File: src/rtl/otter_mem_arbiter.sv
// Arbitrates one single-ported synchronous OTTER memory between IF, D and X requesters.
// Define OTTER_ARB_RR_EN for round-robin arbitration; otherwise fixed priority D > IF > X.
module otter_mem_arbiter #(
  parameter int AW      = 32,
  parameter int DW      = 32,
  parameter int MEM_LAT = 1
) (
  input  logic            clk,
  input  logic            RST,
  input  logic            if_req,
  input  logic [AW-1:0]   if_addr,
  output logic            if_gnt,
  output logic            if_rvalid,
  output logic [DW-1:0]   if_rdata,
  input  logic            d_req,
  input  logic            d_we,
  input  logic [DW/8-1:0] d_be,
  input  logic [AW-1:0]   d_addr,
  input  logic [DW-1:0]   d_wdata,
  output logic            d_gnt,
  output logic            d_rvalid,
  output logic [DW-1:0]   d_rdata,
  input  logic            x_req,
  input  logic            x_we,
  input  logic [DW/8-1:0] x_be,
  input  logic [AW-1:0]   x_addr,
  input  logic [DW-1:0]   x_wdata,
  output logic            x_gnt,
  output logic            x_rvalid,
  output logic [DW-1:0]   x_rdata,
  output logic            mem_en,
  output logic            mem_we,
  output logic [DW/8-1:0] mem_be,
  output logic [AW-1:0]   mem_addr,
  output logic [DW-1:0]   mem_wdata,
  input  logic [DW-1:0]   mem_rdata,
  output logic            busy
);

  typedef enum logic {IDLE, RD_WAIT} state_t;
  typedef enum logic [1:0] {OWN_D = 2'd0, OWN_IF = 2'd1, OWN_X = 2'd2, OWN_NONE = 2'd3} owner_t;

  state_t     state, state_nx;
  owner_t     owner, owner_nx;
  logic [2:0] lat_cnt, lat_cnt_nx;
  logic [2:0] req_vec;
  logic       win_vld;
  logic [1:0] win_idx;

  // Requester index: 0 = D, 1 = IF, 2 = X
  assign req_vec = {x_req, if_req, d_req};

`ifdef OTTER_ARB_RR_EN
  logic [1:0]      rr_ptr;
  logic [2:0][1:0] order;

  // order[0] is searched first; scanning downward lets the earliest hit win
  always_comb begin
    win_vld = 1'b0;
    win_idx = 2'd0;
    case (rr_ptr)
      2'd1:    order = {2'd1, 2'd0, 2'd2};
      2'd2:    order = {2'd2, 2'd1, 2'd0};
      default: order = {2'd0, 2'd2, 2'd1};
    endcase
    for (int k = 2; k >= 0; k--) begin
      if (req_vec[order[k]]) begin
        win_vld = 1'b1;
        win_idx = order[k];
      end
    end
  end

  always_ff @(posedge clk) begin
    if (RST)                        rr_ptr <= 2'd0;
    else if (d_gnt | if_gnt | x_gnt) rr_ptr <= win_idx;
  end
`else
  always_comb begin
    win_vld = 1'b0;
    win_idx = 2'd0;
    for (int k = 2; k >= 0; k--) begin
      if (req_vec[k]) begin
        win_vld = 1'b1;
        win_idx = 2'(k);
      end
    end
  end
`endif

  always_ff @(posedge clk) begin
    if (RST) begin
      state   <= IDLE;
      lat_cnt <= '0;
      owner   <= OWN_NONE;
    end else begin
      state   <= state_nx;
      lat_cnt <= lat_cnt_nx;
      owner   <= owner_nx;
    end
  end

  always_comb begin
    state_nx   = state;
    owner_nx   = owner;
    lat_cnt_nx = lat_cnt;
    if_gnt     = 1'b0;
    d_gnt      = 1'b0;
    x_gnt      = 1'b0;
    if_rvalid  = 1'b0;
    d_rvalid   = 1'b0;
    x_rvalid   = 1'b0;
    mem_en     = 1'b0;
    mem_we     = 1'b0;
    mem_be     = '0;
    mem_addr   = '0;
    mem_wdata  = '0;
    busy       = 1'b0;
    if (!RST) begin
      case (state)
        IDLE: begin
          if (win_vld) begin
            mem_en = 1'b1;
            case (win_idx)
              2'd0: begin
                d_gnt     = 1'b1;
                mem_we    = d_we;
                mem_be    = d_be;
                mem_addr  = d_addr;
                mem_wdata = d_wdata;
              end
              2'd1: begin
                if_gnt   = 1'b1;
                mem_be   = '1;
                mem_addr = if_addr;
              end
              default: begin
                x_gnt     = 1'b1;
                mem_we    = x_we;
                mem_be    = x_be;
                mem_addr  = x_addr;
                mem_wdata = x_wdata;
              end
            endcase
            // Writes complete on the grant edge; only reads occupy the memory
            if (!mem_we) begin
              state_nx   = RD_WAIT;
              owner_nx   = owner_t'(win_idx);
              lat_cnt_nx = 3'(MEM_LAT);
            end
          end
        end
        RD_WAIT: begin
          busy       = 1'b1;
          lat_cnt_nx = lat_cnt - 3'd1;
          if (lat_cnt == 3'd1) begin
            case (owner)
              OWN_D:   d_rvalid  = 1'b1;
              OWN_IF:  if_rvalid = 1'b1;
              OWN_X:   x_rvalid  = 1'b1;
              default: ;
            endcase
            state_nx = IDLE;
            owner_nx = OWN_NONE;
          end
        end
        default: state_nx = IDLE;
      endcase
    end
  end

  assign if_rdata = mem_rdata;
  assign d_rdata  = mem_rdata;
  assign x_rdata  = mem_rdata;

endmodule

File: config.mk
export PLATFORM = ihp-sg13g2
export DESIGN_NAME = otter_mem_arbiter
export DESIGN_NICKNAME = d
export VERILOG_FILES = /design/src/rtl/otter_mem_arbiter.sv
export SDC_FILE = /design/constraint.sdc
export NUM_CORES = 1
export LEC_CHECK = 0
export BUFFER_PORTS_ARGS = -buffer_cell sg13g2_buf_2
export CAP_MARGIN = 20
export CELL_PAD_IN_SITES_DETAIL_PLACEMENT = 0
export CELL_PAD_IN_SITES_GLOBAL_PLACEMENT = 1
export CORE_MARGIN = 25
export CORE_UTILIZATION = 19
export CTS_BUF_LIST = sg13g2_buf_8
export CTS_CLUSTER_SIZE = 7
export DETAILED_ROUTE_END_ITERATION = 7
export GPL_ROUTABILITY_DRIVEN = 0
export GPL_TIMING_DRIVEN = 0
export PLACE_DENSITY = 0.91
export SLEW_MARGIN = 20
export SYNTH_ARGS = -nofsm -noshare
export SYNTH_HDL_FRONTEND = slang
export SYNTH_SLANG_ARGS = --single-unit
File: constraint.sdc
create_clock -name clk -period 0.8 [get_ports clk]
set_input_delay 0 -clock clk [delete_from_list [all_inputs] [get_ports clk]]
set_output_delay 0 -clock clk [all_outputs]
set_load 0.005 [all_outputs]
==> flow_summary_export.csv, run 1 <==
group,metric,value,unit
detailed_routing,wl_metal4,767,microns
cts,cts_buffers,3,
min_path,hold_path.class,"input pin to flop",
finish,antenna_cells,0,
global_routing,antenna_found_initial,0,
floorplanning,die_x,203,microns
global_routing,grt_pass1_wl,37700,microns
detailed_routing,drcViolationCount,0,
timing,hold_ws,0.0716,ns
detailed_routing,wl,28200,microns
global_routing,grt_max_degree,9,
power,powerDensity,302,mW/mm^2
global_routing,first_global_vias,4481,
setup_path,critPathCaptureType,"output pin",
setup_path,cp_top_family,"buffers and inverters",
timing,finClkSkew,0.000208,ns
floorplanning,fp-row-count,40,
detailed_routing,route.metal3.wl,12300,microns
cts,cts_buffer_depth,2,
synth,synth_area,0.00444,sq mm
detailed_routing,vias,4537,
finish,area_growth,120,%
setup_path,worst_path_most_repeated_cell,"buf_16",
global_routing,grt.total_usage,0.0833,
cts,clkTransAtPathRegs,0.02,ns
setup_path,cp_data_required_time,0.80,ns
job,maxCapViolCount,0,
setup_path,critical_path.max_stage_delay,0.19,ns
setup_path,crit_path_start_kind,"flop",
synth,ys_ff_latch,6,
placed_design,place_area,0.00788,sq mm
floorplanning,dieArea,0.0411,sq mm
setup_path,path_buf_inv,5,
timing,relSlewSlack,0.882,
detailed_routing,ant_nets,0,
synth,yosysSeqAreaShare,0.0663,
floorplanning,die_h,203,microns
run_status,outcome,"finished, violations left",
global_routing,gr-total-overflow,0,
finish,nets,1122,
setup_path,cp_max_fo,8,
timing,rsz0062_at_grt,"true",
placed_design,dp.final_hpwl,24400,microns
cts,clk_latency,0.12,ns
timing,worst_slew_pin_slew,0.296,ns
cts,h-tree-depth,1,
finish,drive_above_1_share,0.537,
cts,ctsHoldBuffers,0,
setup_path,slowest_stage,"dfrbpq_2",
detailed_routing,via_per_inst,4.97,
timing,finalCritPeriodShare,1.21,
synth,synth_simple_gate_area_frac,0.459,
setup_path,crit_arrival,0.97,ns
timing,drv_slew,0,
floorplanning,coreArea,0.0230,sq mm
timing,max_clock_freq,1.03,GHz
cts,clockRootBuffer,"buf_8",
run_status,violations,"setup timing",
cts,cts_tree,"done",
detailed_routing,wl_per_cell,30.9,microns
timing,final-setup-viol-count,79,
power,vdd_drop_max,0.00622,V
power,power,2940,uW
timing,setup_ws,-0.167,ns
finish,design_area,0.00974,sq mm
synth,synth_xor_xnor_area_share,0.00327,
timing,drv_fanout,0,
synth,yosysUniqueCellTypes,22,
synth,yosys_warnings,1,
detailed_routing,wl_metal2,15100,microns
synth,post_synth.cell_area_avg,9.13,sq um
detailed_routing,first_pass_iters,4,
timing,fin_crit,0.967,ns
placed_design,io_buffers,345,
synth,muxShareOfSynthArea,0,
setup_path,crit_path_cell_trace,"nor2_2 -> o21ai_1 -> buf_8 -> buf_16 -> buf_16 -> buf_1 -> nor3_2 -> buf_2",
floorplanning,io_pins,380,
finish,post-route-util,0.423,
cts,cts.sinks,6,
synth,syn_inst,486,
synth,synth_compound_area_frac,0.223,
floorplanning,taps,0,
setup_path,crit_type,"flop to output pin",
detailed_routing,drtIter0Drc,212,
power,p_leak,0.904,uW
timing,hold_violations,0,
timing,finalSetupTns,-8.68,ns
floorplanning,initial_core_util,0.193,
synth,synth_comb_area_leader,"simple AND/OR/NAND/NOR gates",
-- report_power, final --
group / internal (uW) / switching (uW) / total [uW]
registers: 444 / 22.8 / 467
clock network: 275 / 98.5 / 374
logic: 1240 / 862 / 2100
-- layout by cell type, fill, tap and decap left out, drive strengths merged, types with 2 or more instances in the layout --
cell,synthesis,layout
nor2b,5,5
and2,4,4
nand2,35,35
nand3,34,34
a21oi,70,70
or2,35,35
o21ai,36,36
a221oi,2,2
buf,135,557
tiehi,1,6
dfrbpq,6,6
nor3,44,44
nor2,6,6
inv,4,4
nand2b,67,67
-- flip-flops by register name, summed over array words and instances, names as in the netlist --
register / flops
state: 1
lat_cnt: 3
owner: 2
-- cell families (layout without fill, tap and decap cells) --
family,Yosys count,after routing
buffers and inverters,139,561
DFF,6,6
and+or+nand+nor,231,231
AOI/OAI and AO/OA,108,108
other,1,6
xor gates and xnor gates,1,1
-- metrics by stage --
stage          setup WS, ns  std cells
6_report             -0.167        913
5_1_grt              -0.223        913
4_1_cts              -0.222        887
3_5_place_dp         -0.673        874
3_3_place_gp         -0.229        836
2_1_floorplan        0.0475        491
-- cell type report --
| type | count | area, sq um |
|---|---|---|
| buffer | 134 | 1390 |
| clock buffer | 3 | 70.8 |
| fill | 1554 | 13300 |
| inverter | 4 | 21.8 |
| multi-input combinational | 340 | 3510 |
| sequential | 6 | 296 |
| tie | 6 | 43.5 |
| timing repair buffer | 420 | 4400 |
-- synth_stat cells (all sizes together) --
library cell	instances	area share
dfrbpq	6	0.066
nor3	44	0.090
a221oi	2	0.0065
o21ai	36	0.074
nand2b	67	0.14
or2	35	0.072
inv	4	0.0049
nor2	6	0.011
nand2	35	0.057
and2	4	0.0082
nor2b	5	0.011
a21oi	70	0.14
tiehi	1	0.0016
buf	135	0.24
nand3b	1	0.0029
xnor2	1	0.0033
nand3	34	0.070
-- per-layer routing --
metal	vias up	global-route usage	share of wire
Metal5	-	0	0.00021
Metal2	2089	0.209	0.54
Metal1	2380	-	-
Metal3	66	0.132	0.44
Metal4	2	0.000739	0.027
-- worst reg2reg max path, stage by stage, from the launching register on --
cell,delay (ns)
dfrbpq_2,0.19
buf_1,0.08
buf_8,0.09
a21oi_2,0.06
o21ai_1,0.12
a221oi_1,0.20
o21ai_1,0.07
-- worst paths after layout --
check	cells after the start	startpoint	slack, ns	endpoint
worst min register to register	2	lat_cnt[2]$_SDFFE_PP0P_	0.33	lat_cnt[2]$_SDFFE_PP0P_
worst min-delay path	2	RST	0.07	lat_cnt[2]$_SDFFE_PP0P_
worst max register to register	6	state$_SDFF_PP0_	-0.13	owner[1]$_SDFFE_PP1P_
worst max-delay path	8	state$_SDFF_PP0_	-0.17	mem_addr[31]
-- repair_timing --
action,in CTS,in global routing
endpoints found under the setup margin,83,83
pin swaps,14,24
setup buffers,15,27
resized for setup,120,83
Note: power is estimated with default switching activity, not from simulation.
==> run 2: changes to the inputs <==
Settings changed: CORE_UTILIZATION 19 to 21, PLACE_DENSITY 0.91 to 0.95.
Clock period 0.8 ns to 1 ns, I/O delays scaled along.
==> run 2 against run 1 <==
  * The flow now finishes without violations
  * Final area fell by 5.4%
  * Flip-flop and latch count stayed put
  * Global-route usage rose by 0.80 points
  * Via count is 0.77% lower
  * Die area decreased by 7.2%
  * Final cell count down 1.8%
  * Clock power decreased by 22%
  * Combinational power decreased by 24%
  * Sequential share of layout area is 0.17 points higher
  * Hold slack gained 0.0025 ns
  * Critical path depth fell by 1
  * Setup slack better by 0.20 ns
  * Critical endpoint is now mem_be[3]
==> flow_summary_export.csv, run 2 (same netlist as run 1, synthesis figures left out) <==
group,metric,value,unit
floorplanning,initial_core_util,0.214,
finish,post-route-util,0.444,
detailed_routing,wl_per_cell,31.4,microns
power,powerDensity,244,mW/mm^2
timing,worst_slew_pin_slew,0.293,ns
cts,clk_latency,0.12,ns
placed_design,dp.final_hpwl,24300,microns
power,vdd_drop_max,0.00744,V
floorplanning,fp-row-count,38,
timing,finalSetupTns,0,ns
floorplanning,die_x,195,microns
setup_path,cp_top_family,"buffers and inverters",
setup_path,critical_path.max_stage_delay,0.19,ns
setup_path,cp_data_required_time,1.00,ns
power,power.switching,762,uW
finish,reg_top3,"lat_cnt x3, owner x2, state x1",
cts,clockRootBuffer,"buf_8",
setup_path,cp_max_fo,7,
timing,hold_violations,0,
timing,final-setup-viol-count,0,
global_routing,grt_pass1_wl,38500,microns
power,comb_power_share,0.705,
timing,fin_crit,0.969,ns
cts,clkTransAtPathRegs,0.02,ns
setup_path,crit_arrival,0.97,ns
global_routing,gr-total-overflow,0,
run_status,outcome,"finished clean",
power,p_leak,0.790,uW
setup_path,path_buf_inv,4,
finish,area_growth,108,%
global_routing,globalRoutemetal2Util,0.222,
cts,h-tree-depth,1,
finish,nets,1106,
min_path,hold_path.class,"input pin to flop",
timing,drv_fanout,0,
global_routing,metal3_usage,0.151,
finish,final_common_cell,"buf_2",
finish,max_flop_register,"lat_cnt",
job,maxCapViolCount,0,
floorplanning,taps,0,
finish,antenna_cells,0,
setup_path,slowest_stage,"dfrbpq_2",
power,internal_power,1490,uW
power,power_frac_seq,0.165,
timing,finClkSkew,0.00117,ns
floorplanning,io_pins,380,
finish,mostFrequentLayoutCells,"buf_2 (361), buf_1 (134), nand2b_1 (66)",
floorplanning,coreArea,0.0208,sq mm
detailed_routing,vias,4502,
power,power,2250,uW
global_routing,grt_use_metal4,0,
detailed_routing,ant_nets,0,
setup_path,crit_type,"flop to output pin",
cts,cts_tree,"done",
floorplanning,dieArea,0.0382,sq mm
detailed_routing,via_per_inst,5.02,
detailed_routing,drtIter0Drc,226,
power,clkPwrFrac,0.130,
placed_design,io_buffers,345,
detailed_routing,first_pass_iters,5,
cts,cts_buffer_depth,2,
setup_path,critPathCaptureType,"output pin",
global_routing,grt.total_usage,0.0914,
global_routing,gr-max-usage-layer,"Metal2",
global_routing,grt_max_degree,9,
cts,cts.sinks,6,
setup_path,crit_path_start_kind,"flop",
power,switching_share,0.339,
detailed_routing,drcViolationCount,0,
global_routing,antenna_found_initial,0,
cts,cts_buffers,3,
finish,drive_above_1_share,0.521,
cts,ctsHoldBuffers,0,
timing,finalCritPeriodShare,0.969,
timing,rsz0062_at_grt,"true",
detailed_routing,wl,28100,microns
finish,largest_register_ff_count,3,
timing,max_clock_freq,1.03,GHz
global_routing,first_global_vias,4529,
floorplanning,die_h,195,microns
timing,relSlewSlack,0.883,
timing,drv_slew,0,
setup_path,crit_path_cell_trace,"nor2_2 -> o21ai_1 -> buf_8 -> buf_16 -> buf_1 -> nor3_2 -> buf_2",
run 2: final timing paths:
path	slack, ns	to	cells past startpoint	startpoint
max	0.03	mem_be[3]	7	state$_SDFF_PP0_
min	0.07	state$_SDFF_PP0_	2	RST
max reg2reg	0.06	owner[0]$_SDFFE_PP1P_	6	state$_SDFF_PP0_
min reg2reg	0.33	lat_cnt[2]$_SDFFE_PP0P_	2	lat_cnt[2]$_SDFFE_PP0P_
run 2: routing by layer:
layer / part of all wire / wire [microns]
Metal2: 0.52 / 14700
Metal3: 0.46 / 12900
Metal4: 0.018 / 511
Metal5: 0.00014 / 4
run 2: power by group through the flow:
stage / Clock (uW) / Combinational (uW) / Sequential, uW
after detailed placement: 0 / 1250 / 368
after CTS: 298 / 1530 / 369
after global routing: 308 / 1700 / 373
after global placement: 0 / 1200 / 367
final: 293 / 1590 / 371
after floorplan: 0 / 539 / 365
run 2: cell type report:
type                    instances  area (sq um)
flip-flops and latches          6           296
repair buffers                404          4050
clock buffers                   3          70.8
multi-input cells             340          3400
inverters                       4          21.8
plain buffers                 134          1330
tie cells                       6          43.5
fillers                      1391         11500
run 2: per-stage QoR:
step | setup slack [ns] | instance area, sq um | hold slack (ns) | instances
final | 0.0315 | 9210 | 0.0740 | 897
after detailed placement | -0.473 | 7880 | 0.119 | 874
after global routing | -0.0373 | 9210 | 0.0804 | 897
after CTS | -0.0367 | 8950 | 0.0660 | 890
after global placement | -0.0534 | 7600 | 0.118 | 836
after floorplan | 0.247 | 4470 | 0.0308 | 491
run 2: timing repair:
item	CTS	global route
setup buffers	15	9
endpoints found under the hold margin	0	0
pin swaps	35	11
resized for setup	129	34
setup endpoints to repair	77	79
cloned	0	0
==> run 3: changes to the inputs <==
Settings changed: SETUP_SLACK_MARGIN from default to 0.3.
==> run 3 against run 2 <==
  * The flow now finishes with violations (setup timing)
  * Combinational power increased by 3%
  * Routed wire length down 0.44%
  * Final cell count grew 0.22%
  * Hold slack lost 0.0037 ns
  * Sequential share of layout area fell by 0.068 points
  * Highest routed layer is now Metal4
==> flow_summary_export.csv, run 3 (same netlist as run 1, synthesis figures left out) <==
group,metric,value,unit
cts,clockRootBuffer,"buf_8",
job,maxCapViolCount,0,
detailed_routing,wl,28000,microns
timing,rsz0062_at_grt,"true",
power,power,2300,uW
cts,clkTransAtPathRegs,0.02,ns
timing,hold_violations,0,
cts,cts_buffer_depth,2,
timing,max_clock_freq,0.932,GHz
timing,final-setup-viol-count,70,
finish,area_growth,111,%
power,powerDensity,246,mW/mm^2
detailed_routing,drcViolationCount,0,
finish,stdcell_count,899,
run_status,violations,"setup timing",
floorplanning,die_x,195,microns
placed_design,place_ws,-0.547,ns
floorplanning,initial_core_util,0.214,
detailed_routing,via_per_inst,5.05,
setup_path,cp_data_required_time,1.00,ns
setup_path,critical_path.max_stage_delay,0.16,ns
setup_path,crit_type,"flop to output pin",
setup_path,crit_path_cell_trace,"buf_4 -> buf_8 -> nor2_2 -> o21ai_1 -> buf_8 -> buf_16 -> buf_16 -> nor3_2 -> buf_2",
finish,drive_above_1_share,0.536,
finish,max_flop_register,"lat_cnt",
floorplanning,dieArea,0.0382,sq mm
min_path,hold_path.class,"input pin to flop",
floorplanning,io_pins,380,
finish,n_fill_cell,1406,
floorplanning,fp-row-count,38,
power,p_leak,0.775,uW
setup_path,critPathCaptureType,"output pin",
finish,antenna_cells,0,
global_routing,gr-total-overflow,0,
timing,fin_crit,1.07,ns
detailed_routing,vias,4540,
run_status,outcome,"finished, violations left",
global_routing,first_global_vias,4590,
setup_path,path_buf_inv,6,
setup_path,crit_path_start_kind,"flop",
cts,h-tree-depth,1,
finish,nets,1108,
timing,worst_slew_pin_slew,0.280,ns
placed_design,io_buffers,345,
min_path,hp-start,"RST",
timing,relSlewSlack,0.888,
global_routing,grt_max_degree,9,
timing,finClkSkew,0.000164,ns
cts,cts_buffers,3,
finish,final_common_cell,"buf_2",
global_routing,antenna_found_initial,0,
floorplanning,die_h,195,microns
finish,seq_area,294,sq um
min_path,worstHoldPathCells,2,
timing,setup_ws,-0.0729,ns
setup_path,reg2reg_to,"lat_cnt[2]$_SDFFE_PP0P_",
timing,finalCritPeriodShare,1.07,
timing,drv_slew,0,
power,vdd_drop_max,0.00610,V
cts,clk_latency,0.12,ns
cts,ctsHoldBuffers,0,
detailed_routing,drtIter0Drc,209,
cts,cts.sinks,6,
finish,reg_top3,"lat_cnt x3, owner x2, state x1",
setup_path,reg2reg_depth,8,
setup_path,slowest_stage,"dfrbpq_1",
min_path,whs_endpoint,"state$_SDFF_PP0_",
setup_path,crit_arrival,1.07,ns
setup_path,cp_top_family,"buffers and inverters",
setup_path,r2r_slack,-0.01,ns
detailed_routing,first_pass_iters,4,
finish,largest_register_ff_count,3,
detailed_routing,wl_per_cell,31.2,microns
timing,finalSetupTns,-3.01,ns
global_routing,grt.total_usage,0.0904,
global_routing,grt_pass1_wl,38100,microns
detailed_routing,ant_nets,0,
floorplanning,coreArea,0.0208,sq mm
finish,mostFrequentLayoutCells,"buf_2 (366), buf_1 (136), nand2b_1 (66)",
timing,drv_fanout,0,
cts,cts_tree,"done",
setup_path,cp_max_fo,8,
finish,multiInputGateArea,0.00350,sq mm
placed_design,placedCellCount,874,
setup_path,r2r_start,"state$_SDFF_PP0_",
floorplanning,taps,0,
placed_design,dp.final_hpwl,24200,microns
==> run 3: cell types whose count changed in the layout (fill, tap and decap cells not counted), sizes merged <==
cell / previous run / this run
buf: 541 / 543
==> run 3: stage by stage <==
step | area (sq um) | hold slack [ns] | util
after global placement | 7610 | 0.119 | 0.367
after detailed placement | 7880 | 0.119 | 0.380
after CTS | 9010 | 0.0618 | 0.434
after floorplan | 4480 | 0.0308 | -
final | 9350 | 0.0703 | 0.451
after global routing | 9350 | 0.0767 | 0.451
==> run 3: worst max path at each step <==
stage | from | endpoint | slack [ns] | depth (start not counted)
floorplan | state$_SDFF_PP0_ | lat_cnt[2]$_SDFFE_PP0P_ | 0.25 | 5
finish | state$_SDFF_PP0_ | mem_addr[10] | -0.07 | 9
detailed placement | d_req | mem_wdata[25] | -0.55 | 11
global placement | state$_SDFF_PP0_ | mem_addr[20] | 0.02 | 7
CTS | state$_SDFF_PP0_ | mem_addr[30] | -0.07 | 9
global route | state$_SDFF_PP0_ | d_gnt | -0.15 | 11
==> run 3: layer usage <==
metal | track usage | wire, microns | vias up | part of all wire
Metal1 | - | - | 2354 | -
Metal2 | 0.219 | 14600 | 2101 | 0.52
Metal3 | 0.148 | 12800 | 85 | 0.46
Metal4 | 0.00217 | 626 | 0 | 0.022
Metal5 | 0 | 0 | - | 0
==> run 3: where the power goes <==
group	switching [uW]	internal [uW]
combinational	690	952
clock	67.6	220
sequential	13.0	354
==> run 3: cell type report <==
| type | count | area share |
|---|---|---|
| tie cells | 6 | 0.00466 |
| clock buffers | 3 | 0.00757 |
| repair buffers | 405 | 0.432 |
| inverters | 4 | 0.00233 |
| flip-flops and latches | 6 | 0.0314 |
| multi-input cells | 340 | 0.374 |
| plain buffers | 135 | 0.148 |
==> run 3: timing repair <==
action | in CTS | in global routing
pin swaps | 20 | 21
setup buffers | 15 | 7
endpoints found under the hold margin | 0 | 0
setup endpoints to repair | 83 | 83
gates resized for setup | 132 | 36
